<file path="config.mk">
export PLATFORM = asap7
export DESIGN_NAME = mem_ctrl
export DESIGN_NICKNAME = d
export VERILOG_FILES = /design/src/rtl/mem_ctrl.sv
export SDC_FILE = /design/constraint.sdc
export NUM_CORES = 1
export LEC_CHECK = 0
export BUFFER_PORTS_ARGS = -buffer_cell BUFx4_ASAP7_75t_R
export CORE_AREA = 0.5 0.5 12.3 12.5
export CORNER = BC
export CTS_CLUSTER_DIAMETER = 20
export DETAILED_ROUTE_END_ITERATION = 8
export DIE_AREA = 0 0 12.8 13
export PLACE_DENSITY = 0.71
export SYNTH_ARGS = -nofsm -noshare
export SYNTH_HDL_FRONTEND = slang
export SYNTH_SLANG_ARGS = --single-unit
</file>
<file path="constraint.sdc">
# times in ps, capacitances in fF
create_clock -name clk -period 130 [get_ports clk]
set_clock_uncertainty 20 [all_clocks]
set_input_delay 6.5 -clock clk [delete_from_list [all_inputs] [get_ports clk]]
set_output_delay 6.5 -clock clk [all_outputs]
set_load 2 [all_outputs]
</file>
<file path="src/rtl/mem_ctrl.sv">
// mem_ctrl: byte-wide memory controller between two requesters (MEM stage,
// instruction fetch) and a single-port external RAM.
//
// Handshake: a requester raises *_req and holds its address/data stable until
// the matching *_grant is seen high. *_grant is combinational, and the access
// is taken at the rising edge of a cycle in which req and grant are both high.
// Read bytes come back three cycles after the grant, as a one-cycle
// *_data_valid pulse with *_data.
//
// Arbitration: MEM has priority over IF, even while its request is blocked.
//
// Optional feature (macro MEMCTRL_IO_STALL_EN): a MEM write at or above
// IO_BASE is held ungranted while io_buffer_full is high. Without the macro,
// io_buffer_full is ignored.
//
// Ports:
//   clk, rst             clock; asynchronous active-low reset
//   if_req/if_addr       fetch byte-read request
//   if_grant             fetch request accepted this cycle (combinational)
//   if_data/_valid       fetch read byte and its one-cycle valid pulse
//   mem_req/mem_r_w      MEM byte request, 0 = read, 1 = write
//   mem_req_addr/_data   MEM address and write byte
//   mem_grant            MEM request accepted this cycle (combinational)
//   mem_data/_valid      MEM read byte and its one-cycle valid pulse
//   io_buffer_full       IO sink cannot take a byte
//   ram_din              RAM read data, valid the cycle after ram_a
//   ram_dout/ram_a/ram_wr registered RAM write data, address, write enable
module mem_ctrl #(
  parameter int          ADDR_W  = 32,
  parameter logic [31:0] IO_BASE = 32'h0003_0000
) (
  input  logic              clk,
  input  logic              rst,
  input  logic              if_req,
  input  logic [31:0]       if_addr,
  output logic              if_grant,
  output logic [7:0]        if_data,
  output logic              if_data_valid,
  input  logic              mem_req,
  input  logic              mem_r_w,
  input  logic [31:0]       mem_req_addr,
  input  logic [7:0]        mem_req_data,
  output logic              mem_grant,
  output logic [7:0]        mem_data,
  output logic              mem_data_valid,
  input  logic              io_buffer_full,
  input  logic [7:0]        ram_din,
  output logic [7:0]        ram_dout,
  output logic [ADDR_W-1:0] ram_a,
  output logic              ram_wr
);

  typedef enum logic {
    OWN_IF  = 1'b0,
    OWN_MEM = 1'b1
  } owner_t;

  logic   io_block;
  logic   tag1_valid;
  owner_t tag1_owner;
  logic   tag2_valid;
  owner_t tag2_owner;

`ifdef MEMCTRL_IO_STALL_EN
  // Only writes into the IO window stall; IO reads pass straight through.
  assign io_block = mem_r_w & (mem_req_addr >= IO_BASE) & io_buffer_full;
`else
  assign io_block = 1'b0;
`endif

  // Upper address bits are dropped when ADDR_W < 32, and io_buffer_full is
  // unused without the stall feature; fold them into one sink signal.
  logic unused_inputs;
  assign unused_inputs = ^{if_addr, mem_req_addr, io_buffer_full};

  // A blocked MEM request still keeps IF off the RAM.
  assign mem_grant = mem_req & ~io_block;
  assign if_grant  = if_req & ~mem_req;

  always_ff @(posedge clk or negedge rst) begin
    if (!rst) begin
      ram_a          <= '0;
      ram_wr         <= 1'b0;
      ram_dout       <= 8'h00;
      tag1_valid     <= 1'b0;
      tag1_owner     <= OWN_IF;
      tag2_valid     <= 1'b0;
      tag2_owner     <= OWN_IF;
      if_data        <= 8'h00;
      if_data_valid  <= 1'b0;
      mem_data       <= 8'h00;
      mem_data_valid <= 1'b0;
    end else begin
      // RAM command stage: address and data hold when idle, write strobe drops.
      ram_wr <= 1'b0;
      if (mem_grant) begin
        ram_a  <= mem_req_addr[ADDR_W-1:0];
        ram_wr <= mem_r_w;
        if (mem_r_w) begin
          ram_dout <= mem_req_data;
        end
      end else if (if_grant) begin
        ram_a <= if_addr[ADDR_W-1:0];
      end

      // Tag stage 1 lines up with ram_a, stage 2 with ram_din.
      tag1_valid <= (mem_grant & ~mem_r_w) | if_grant;
      tag1_owner <= mem_grant ? OWN_MEM : OWN_IF;
      tag2_valid <= tag1_valid;
      tag2_owner <= tag1_owner;

      // Return stage: route ram_din to whoever owns the stage-2 tag.
      if_data_valid  <= tag2_valid & (tag2_owner == OWN_IF);
      mem_data_valid <= tag2_valid & (tag2_owner == OWN_MEM);
      if (tag2_valid && tag2_owner == OWN_IF) begin
        if_data <= ram_din;
      end
      if (tag2_valid && tag2_owner == OWN_MEM) begin
        mem_data <= ram_din;
      end
    end
  end

endmodule

</file>
==> impl_metrics.toml, run 1 <==
[logic_synthesis]
synth_area_leaders = "DFFASRHQNx1, NOR2x1, OA21x2"
syn_area_per_cell_um2 = 0.1394
synth_cell_type_count = 15
yosys_register_bits = 63
syn_area_um2 = 46.00
yosysTopAreaCell = "DFFASRHQNx1"
synth.top_cell.area_share_pct = 51.92
synth_seq_area_share_pct = 51.92
synthCells = 330
yosys_warnings = 1

[die]
die_h_um = 13
core_area_um2 = 139.2
num_io_pins = 147
die_area_um2 = 166.4
initial_core_util_pct = 33.04
placementRows = 44
die_x_um = 12.80

[global_routing]
gr-total-overflow = 0
grt_max_degree = 34
grt_pass1_wl_mm = 1.998
first_global_vias = 4558
grt.total_usage_pct = 9.521

[worst_setup_path]
r2r-end = "mem_data[5]"
path_cells = "INVx1 -> BUFx4f"
critPathMaxFanout = 2
crit_end = "ram_a[31]"
startpoint_type = "flop"
critPathKind = "reg2out"
worstPathArrival_ps = 123
crit_required_ps = 104
critical_path.top_delay_family = "flip-flops"
endpoint_kind = "output port"
rrSetupSlack_ps = -18
cp.depth = 2
cpMaxStageDelayCell = "DFFASRHQNx1"
reg2reg_depth = 4
path_buf_inv = 2
slowest_delay_ps = 47
timing.rr.start = "tag2_valid"
crit_start = "ram_a[31]"

[outcome]
violations = "negative setup slack"
status = "finished with violations"

[placement]
placed_cells = 623
dp_slack_ps = -15.11
dpl_cell_area_um2 = 66.18
io_buffers = 145
hpwl_um = 773.4
place_congestion = 0.5387

[sta]
finalSetupViolCount = 86
period_share_pct = 115.0
worst_pin_slew_ps = 95.28
hold_viol_final = 0
slew_headroom_pct = 70.23
holdWs_ps = 1.835
fmax_mhz = 6687
timing.final.ws_setup_ps = -19.54
drv_slew = 0
min_period_ps = 149.5
grt_setup_unrepaired = "yes"

[hold_path]
hold_class = "in2reg"
whs_path_depth = 4

[route]
wirelength_mm = 1.559
drtPass1Iterations = 4
avgViaCountPerCell = 5.438
drtIter0Drc = 51
drtAntennaViolNets = 0
m4_length_um = 141
vias = 5226
drt-m2-wl_um = 487
m3WireLength_um = 854
wl_per_cell_um = 1.622
drc = 0

[pwr]
leakage_uw = 0.05261
seq_power_share_pct = 32.8
peakVddDrop_v = 0.007301
internal-power_uw = 1559
power_switching_uw = 686.6
pwr-share-clk_pct = 25.1
combPwrFrac_pct = 42.2
switching_share_pct = 30.58
power_density_mw_per_mm2 = 24070

[cells_and_area]
design_area_um2 = 93.28
nets = 954
drive_above_1_share_pct = 65.86
diodes = 0
final_cell_mix = "BUFx2, BUFx4, INVx1, DFFASRHQNx1, TIEHIx1"
instances_no_fill = 961
final_common_cell = "BUFx2"
fillers = 567
utilization_pct = 67.01
syn_to_final_growth_pct = 102.8

[clocking]
clk_latency_ps = 46
clk_pin_slew_ps = 17
clk_path_buf_depth = 2
cts_sinks = 63
clock-root-buffer = "BUFx4"
cts_tree = "built"
htreeDepth = 3
cts_made_buffers = 9

[flow_run]
maxCapViolations = 0
cells in the mapped netlist:
cell / count
TIEHIx1: 1
OR3x1: 33
AND3x1: 15
DFFASRHQNx1: 63
NAND2x1: 2
BUFx12f: 3
AND2x4: 10
BUFx2: 10
BUFx3: 2
INVx1: 66
AND2x2: 23
AO21x1: 24
BUFx6f: 4
OA21x2: 34
NOR2x1: 40
worst register-to-register path: cells and delay by family, from the launching register on:
| kind | cells | stage delay (ps) |
|---|---|---|
| flops | 1 | 56 |
| compound gates | 1 | 12 |
| simple gates | 2 | 30 |
| buf+inv | 1 | 19 |
cell families (layout without fill, tap and decap cells):
logic type | after synthesis | in the layout | synth area share [%]
AO/OA/AOI/OAI | 58 | 58 | 12.11
AND/OR/NAND/NOR | 123 | 124 | 24.66
buffers and inverters | 85 | 565 | 11.22
flip-flops | 63 | 63 | 51.92
other | 1 | 63 | 0.09509
power groups by stage:
stage                     Sequential (µW)  Clock (µW)  Combinational [µW]
after floorplan                       749           0                 328
after global placement                754           0                 601
after detailed placement              755           0                 605
after CTS                             734         568                 799
after global routing                  739         590                 980
final                                 736         563                 947
registers in the layout, summed over array words and instances (netlist names):
name,flops
tag1_valid,1
mem_data,8
tag2_owner,1
ram_dout,8
tag2_valid,1
tag1_owner,1
ram_a,32
if_data,8
mem_data_valid,1
ram_wr,1
if_data_valid,1
worst min-delay path by stage:
stage	startpoint	to
2_1_floorplan	rst	if_data[0]
3_3_place_gp	rst	mem_data[7]
3_5_place_dp	rst	mem_data[7]
4_1_cts	mem_req_addr[3]	ram_a[3]
5_1_grt	if_req	tag1_valid
6_report	if_req	tag1_valid
stage by stage:
stage               setup TNS (ps)  total power (µW)
floorplan                   -149.1              1077
global placement            -166.1              1355
detailed placement          -192.9              1360
CTS                         -977.5              2102
global route                 -1369              2309
finish                      -992.6              2245
cell type report:
class | instances | area [µm²] | area share [%]
clock buffer | 12 | 1.400 | 1.500
clock inverter | 4 | 0.3353 | 0.3595
inverter | 66 | 2.945 | 3.157
multi-input combinational | 182 | 17.35 | 18.60
sequential | 63 | 23.88 | 25.60
tap | 88 | 2.566 | 2.751
tie | 63 | 2.756 | 2.954
timing repair buffer | 482 | 42.01 | 45.03
timing repair inverter | 1 | 0.04374 | 0.04689
metal layers:
metal / part of all wire [%] / track usage (%)
M7: 0 / 0
M6: 0 / 0
M5: 4.7 / 3.657
M4: 9.0 / 3.108
M3: 55 / 20.61
M2: 31 / 18.84
timing repair:
action | in CTS | in global routing
cloned | 3 | 1
hold buffers | 136 | 134
resized for setup | 60 | 8
setup buffers | 34 | 17
hold endpoints to repair | 122 | 36
pin swaps | 0 | 6
endpoints found under the setup margin | 76 | 88
No activity file was read; power rests on OpenSTA's default activity.
==> run 2, diff against run 1 <==
CORE_AREA = 0.5 0.5 10.8 11   (was 0.5 0.5 12.3 12.5)
DIE_AREA = 0 0 11.3 11.5   (was 0 0 12.8 13)
PLACE_DENSITY = 0.86   (was 0.71)
==> run 2 against run 1 <==
  * The run ends with negative hold slack, negative setup slack unresolved
  * Critical path depth is 3 higher
  * Power grew 6.5%
  * Worst hold slack worse by 2.7 ps
  * Flip-flop and latch count is the same
  * Register-to-register slack lost 5 ps
  * Wire length is 21% higher
==> impl_metrics.toml, run 2 (synthesis gave the netlist of run 1 again) <==
[clocking]
clock-root-buffer = "BUFx2"
cts_tree = "built"
cts_made_buffers = 9
cts_sinks = 63
clk_pin_slew_ps = 27
clk_latency_ps = 45
clk_path_buf_depth = 2
htreeDepth = 3

[die]
num_io_pins = 147
initial_core_util_pct = 43.70
die_h_um = 11.50
die_area_um2 = 130.0
placementRows = 38
die_x_um = 11.30
core_area_um2 = 105.3

[worst_setup_path]
path_buf_inv = 2
crit_required_ps = 143
cpMostUsedCell = "NOR2x2"
reg2reg_depth = 5
rrSetupSlack_ps = -24
path_cells = "BUFx3 -> NOR2x2 -> BUFx6f -> NOR2x2 -> AO21x1"
startpoint_type = "flop"
cpMaxStageDelayCell = "DFFASRHQNx1"
cp.depth = 5
critical_path.top_delay_family = "flip-flops"
crit_start = "tag2_valid"
r2r-end = "mem_data[4]"
endpoint_kind = "flop"
timing.rr.start = "tag2_valid"
slowest_delay_ps = 46
critPathKind = "reg2reg"
critPathMaxFanout = 7
worstPathArrival_ps = 166
crit_end = "mem_data[4]"

[cells_and_area]
drive_above_1_share_pct = 67.16
instances_no_fill = 956
fillers = 332
nets = 961
final_common_cell = "BUFx2"
largest_register_ffs = 32
utilization_pct = 89.61
largest_register = "ram_a"
diodes = 0
design_area_um2 = 94.33
syn_to_final_growth_pct = 105.1
final_cell_mix = "BUFx2, BUFx4, BUFx3, DFFASRHQNx1, TIEHIx1"

[placement]
hpwl_um = 732.6
dpl_cell_area_um2 = 65.36
io_buffers = 145
placed_cells = 607
dp_slack_ps = -15.73
place_congestion = 0.5478

[hold_path]
hold_class = "in2async"

[global_routing]
first_global_vias = 4843
grt.total_usage_pct = 13.21
grt_max_degree = 34
gr-total-overflow = 0
grt_pass1_wl_mm = 2.152

[route]
drtIter0Drc = 104
wirelength_mm = 1.880
vias = 5626
m3WireLength_mm = 1.091
wl_per_cell_um = 1.967
drtPass1Iterations = 4
drc = 0
avgViaCountPerCell = 5.885
drt-m2-wl_um = 463
drtAntennaViolNets = 0
m4_length_um = 196

[sta]
worst_pin_slew_ps = 118.3
finalSetupViolCount = 102
hold_viol_final = 2
grt_setup_unrepaired = "yes"
period_share_pct = 118.2
min_period_ps = 153.6
fmax_mhz = 6509
holdWs_ps = -0.9128
timing.final.ws_setup_ps = -23.62
slew_headroom_pct = 63.04
drv_slew = 0

[pwr]
leakage_uw = 0.05397
peakVddDrop_v = 0.01179
power_density_mw_per_mm2 = 25340
totalPowerFinal_uw = 2391

[flow_run]
maxCapViolations = 0

[outcome]
violations = "negative hold slack, negative setup slack"
status = "finished with violations"
## run 2: changes by cell type in the layout (fill, tap and decap cells not counted), moves of 3 or more
cell / before / now
NOR2x2: 5 / 8
BUFx2: 272 / 277
NOR2x1: 35 / 32
BUFx4f: 57 / 53
INVx1: 63 / 58
BUFx12: 1 / 4
INVx2: 4 / 8
BUFx3: 53 / 65
BUFx4: 95 / 87
## run 2: area by class of cell
type	instances	area, µm²	area share [%]
timing repair buffer	489	42.75	45.32
timing repair inverter	1	0.05832	0.06182
multi-input combinational	182	17.64	18.70
clock buffer	16	2.012	2.133
sequential	63	23.88	25.32
tap	76	2.216	2.349
tie	63	2.756	2.921
inverter	66	3.018	3.199
## run 2: worst min-delay path by stage
stage	slack (ps)	from	end	depth (start not counted)
global placement	-4	rst	ram_a[6]	1
CTS	-19	mem_req_addr[18]	ram_a[18]	4
global route	0.3	rst	ram_a[5]	5
finish	-0.9	rst	ram_a[6]	5
detailed placement	-4	rst	ram_a[5]	1
floorplan	-30	rst	if_data[0]	0
## run 2: power by group
group | internal (µW) | leakage [µW] | switching [µW]
clock | 377 | 0.00165 | 272
sequential | 688 | 0.00742 | 49.0
combinational | 613 | 0.0449 | 392
total | 1680 | 0.0540 | 713
## run 2: routing by layer
metal,vias to the layer above,part of all wire [%],track usage [%]
M4,149,10,3.289
M5,8,6.7,5.607
M1,2041,-,-
M3,543,58,30.48
M7,-,0,0
M2,2881,25,24.62
M6,4,0.053,0
## run 2: through the flow
stage,TNS [ps],hold slack (ps)
floorplan,-149.1,-30.40
global placement,-132.2,-3.572
detailed placement,-181.1,-3.582
CTS,-875.7,-19.11
global route,-1619,0.2692
finish,-1241,-0.9128
## run 2: worst min-delay path, delay by kind of cell
family,cells,cell delay (ps)
buf+inv,5,90
## run 2: repair_timing
item                                   CTS  global route
setup buffers                           46            20
hold buffers                           135           131
endpoints found under the hold margin  122            35
pin swaps                               11             8
cloned                                   3             2
setup endpoints to repair               76           101
gates resized for setup                 65            20
==> run 3, diff against run 2 <==
==> constraint.sdc (replaced) <==
# times in ps, capacitances in fF
create_clock -name clk -period 130 [get_ports clk]
set_clock_uncertainty 20 [all_clocks]
set_input_delay 26 -clock clk [delete_from_list [all_inputs] [get_ports clk]]
set_output_delay 26 -clock clk [all_outputs]
set_load 2 [all_outputs]
==> run 3 against run 2 <==
  * The run ends with negative setup slack unresolved
  * Clock power shrank 10%
  * Clock-buffer cell count shrank 1
  * First-iteration DRC count shrank 45%
  * Worst hold slack gained 4.7 ps
  * Largest cell class unchanged
  * Sequential power is essentially flat
  * Cell count shrank 13%
  * Power shrank 8.1%
  * Combinational power shrank 12%
  * Setup slack lost 13 ps
  * Sequential share of layout area grew 2.6 points
  * Maximum frequency shrank 8.0%
==> impl_metrics.toml, run 3 (synthesis gave the netlist of run 1 again) <==
[sta]
drv_slew = 0
hold_viol_final = 0
holdWs_ps = 3.791
slew_headroom_pct = 80.33
fmax_mhz = 5986
finalSetupViolCount = 95
grt_setup_unrepaired = "yes"
period_share_pct = 128.5
fin_tns_setup_ps = -2288
timing.final.ws_setup_ps = -37.07
worst_pin_slew_ps = 62.96
min_period_ps = 167.1

[cells_and_area]
drive_above_1_share_pct = 61.58
nets = 841
largest_register = "ram_a"
fillers = 379
multi_input_area_um2 = 17.70
largest_register_ffs = 32
seqCellArea_um2 = 23.88
final_common_cell = "BUFx2"
design_area_um2 = 85.56
diodes = 0
final_cell_mix = "BUFx2, BUFx4, DFFASRHQNx1, TIEHIx1, INVx1"
syn_to_final_growth_pct = 85.99

[clocking]
clk_latency_ps = 45
cts_tree = "built"
htreeDepth = 3
clk_pin_slew_ps = 24
clock-root-buffer = "BUFx2"
cts_made_buffers = 9
cts_sinks = 63
clk_path_buf_depth = 2

[placement]
dpl_cell_area_um2 = 66.09
hpwl_um = 754.5
dp_slack_ps = -21.32
io_buffers = 145
place_congestion = 0.5568

[die]
die_area_um2 = 130.0
placementRows = 38
num_io_pins = 147
die_x_um = 11.30
initial_core_util_pct = 43.70
core_area_um2 = 105.3
die_h_um = 11.50

[flow_run]
maxCapViolations = 0

[pwr]
leakage_uw = 0.04854
peakVddDrop_v = 0.01521
combPwrFrac_pct = 40.1
power_switching_uw = 661.2
internal-power_uw = 1535
seq_power_share_pct = 33.4
pwr-share-clk_pct = 26.5
switching_share_pct = 30.10
power_density_mw_per_mm2 = 25670

[worst_setup_path]
critPathMaxFanout = 2
worstPathArrival_ps = 121
endpoint_kind = "output port"
startpoint_type = "flop"
critPathKind = "reg2out"
crit_required_ps = 84

[hold_path]
hold_class = "in2reg"

[route]
avgViaCountPerCell = 5.758
wl_per_cell_um = 1.742
m4_length_um = 148
drt-m2-wl_um = 421
drtAntennaViolNets = 0
m3WireLength_um = 800
drc = 0
vias = 4814
wirelength_mm = 1.456
drtPass1Iterations = 3
drtIter0Drc = 57

[global_routing]
grt.total_usage_pct = 13.15
gr-total-overflow = 0
first_global_vias = 4792
grt_max_degree = 33
grt_pass1_wl_mm = 2.133

[outcome]
status = "finished with violations"
violations = "negative setup slack"
## run 3: layer usage
metal / up-vias / track usage [%] / part of all wire (%)
M1: 1801 / - / -
M7: - / 0 / 0
M5: 2 / 5.955 / 5.9
M6: 0 / 0 / 0
M2: 2483 / 24.79 / 29
M4: 114 / 3.163 / 10
M3: 414 / 29.92 / 55
## run 3: repair_timing
action                                 4_1_cts  5_1_grt
cloned                                       3        0
hold buffers                               128       31
pin swaps                                   12       13
setup endpoints to repair                   77      102
endpoints found under the hold margin      122       31
resized for setup                           71       12
setup buffers                               42       14
## run 3: final timing paths
check	startpoint	to	slack, ps	depth (start not counted)
worst max-delay path	ram_a[31]	ram_a[31]	-37	2
worst min-delay path	mem_req	tag1_owner	4	4
worst max register to register	tag2_valid	mem_data[5]	-22	4
worst min register to register	tag1_owner	tag2_owner	9	1
max in group asynchronous	rst	if_data[7]	21	6
min in group asynchronous	rst	ram_a[29]	5	5
## run 3: power by group through the flow
stage | Combinational [µW] | Sequential, µW | Clock, µW
2_1_floorplan | 329 | 749 | 0
3_3_place_gp | 601 | 754 | 0
3_5_place_dp | 607 | 755 | 0
4_1_cts | 814 | 729 | 575
5_1_grt | 909 | 738 | 602
6_report | 880 | 734 | 583
## run 3: through the flow
stage | std cells | power, µW | utilization, %
floorplan | 392 | 1078 | -
global placement | 610 | 1355 | 62.78
detailed placement | 610 | 1361 | 62.78
CTS | 798 | 2119 | 78.14
global route | 836 | 2248 | 81.27
finish | 836 | 2196 | 81.27
## run 3: worst max-delay path, stage by stage, from the launching register on
cell and delay, ps:
DFFASRHQNx1 49, INVx1 12, BUFx4f 14
## run 3: layout make-up
class                           instances  area share (%)
Timing Repair inverter                  1         0.05112
Tie cell                               63           3.221
Clock inverter                          1         0.08521
Multi-Input combinational cell        182           20.69
Timing Repair Buffer                  369           39.96
Clock buffer                           15           2.011
Sequential cell                        63           27.91
Inverter                               66           3.476
Tap cell                               76           2.590
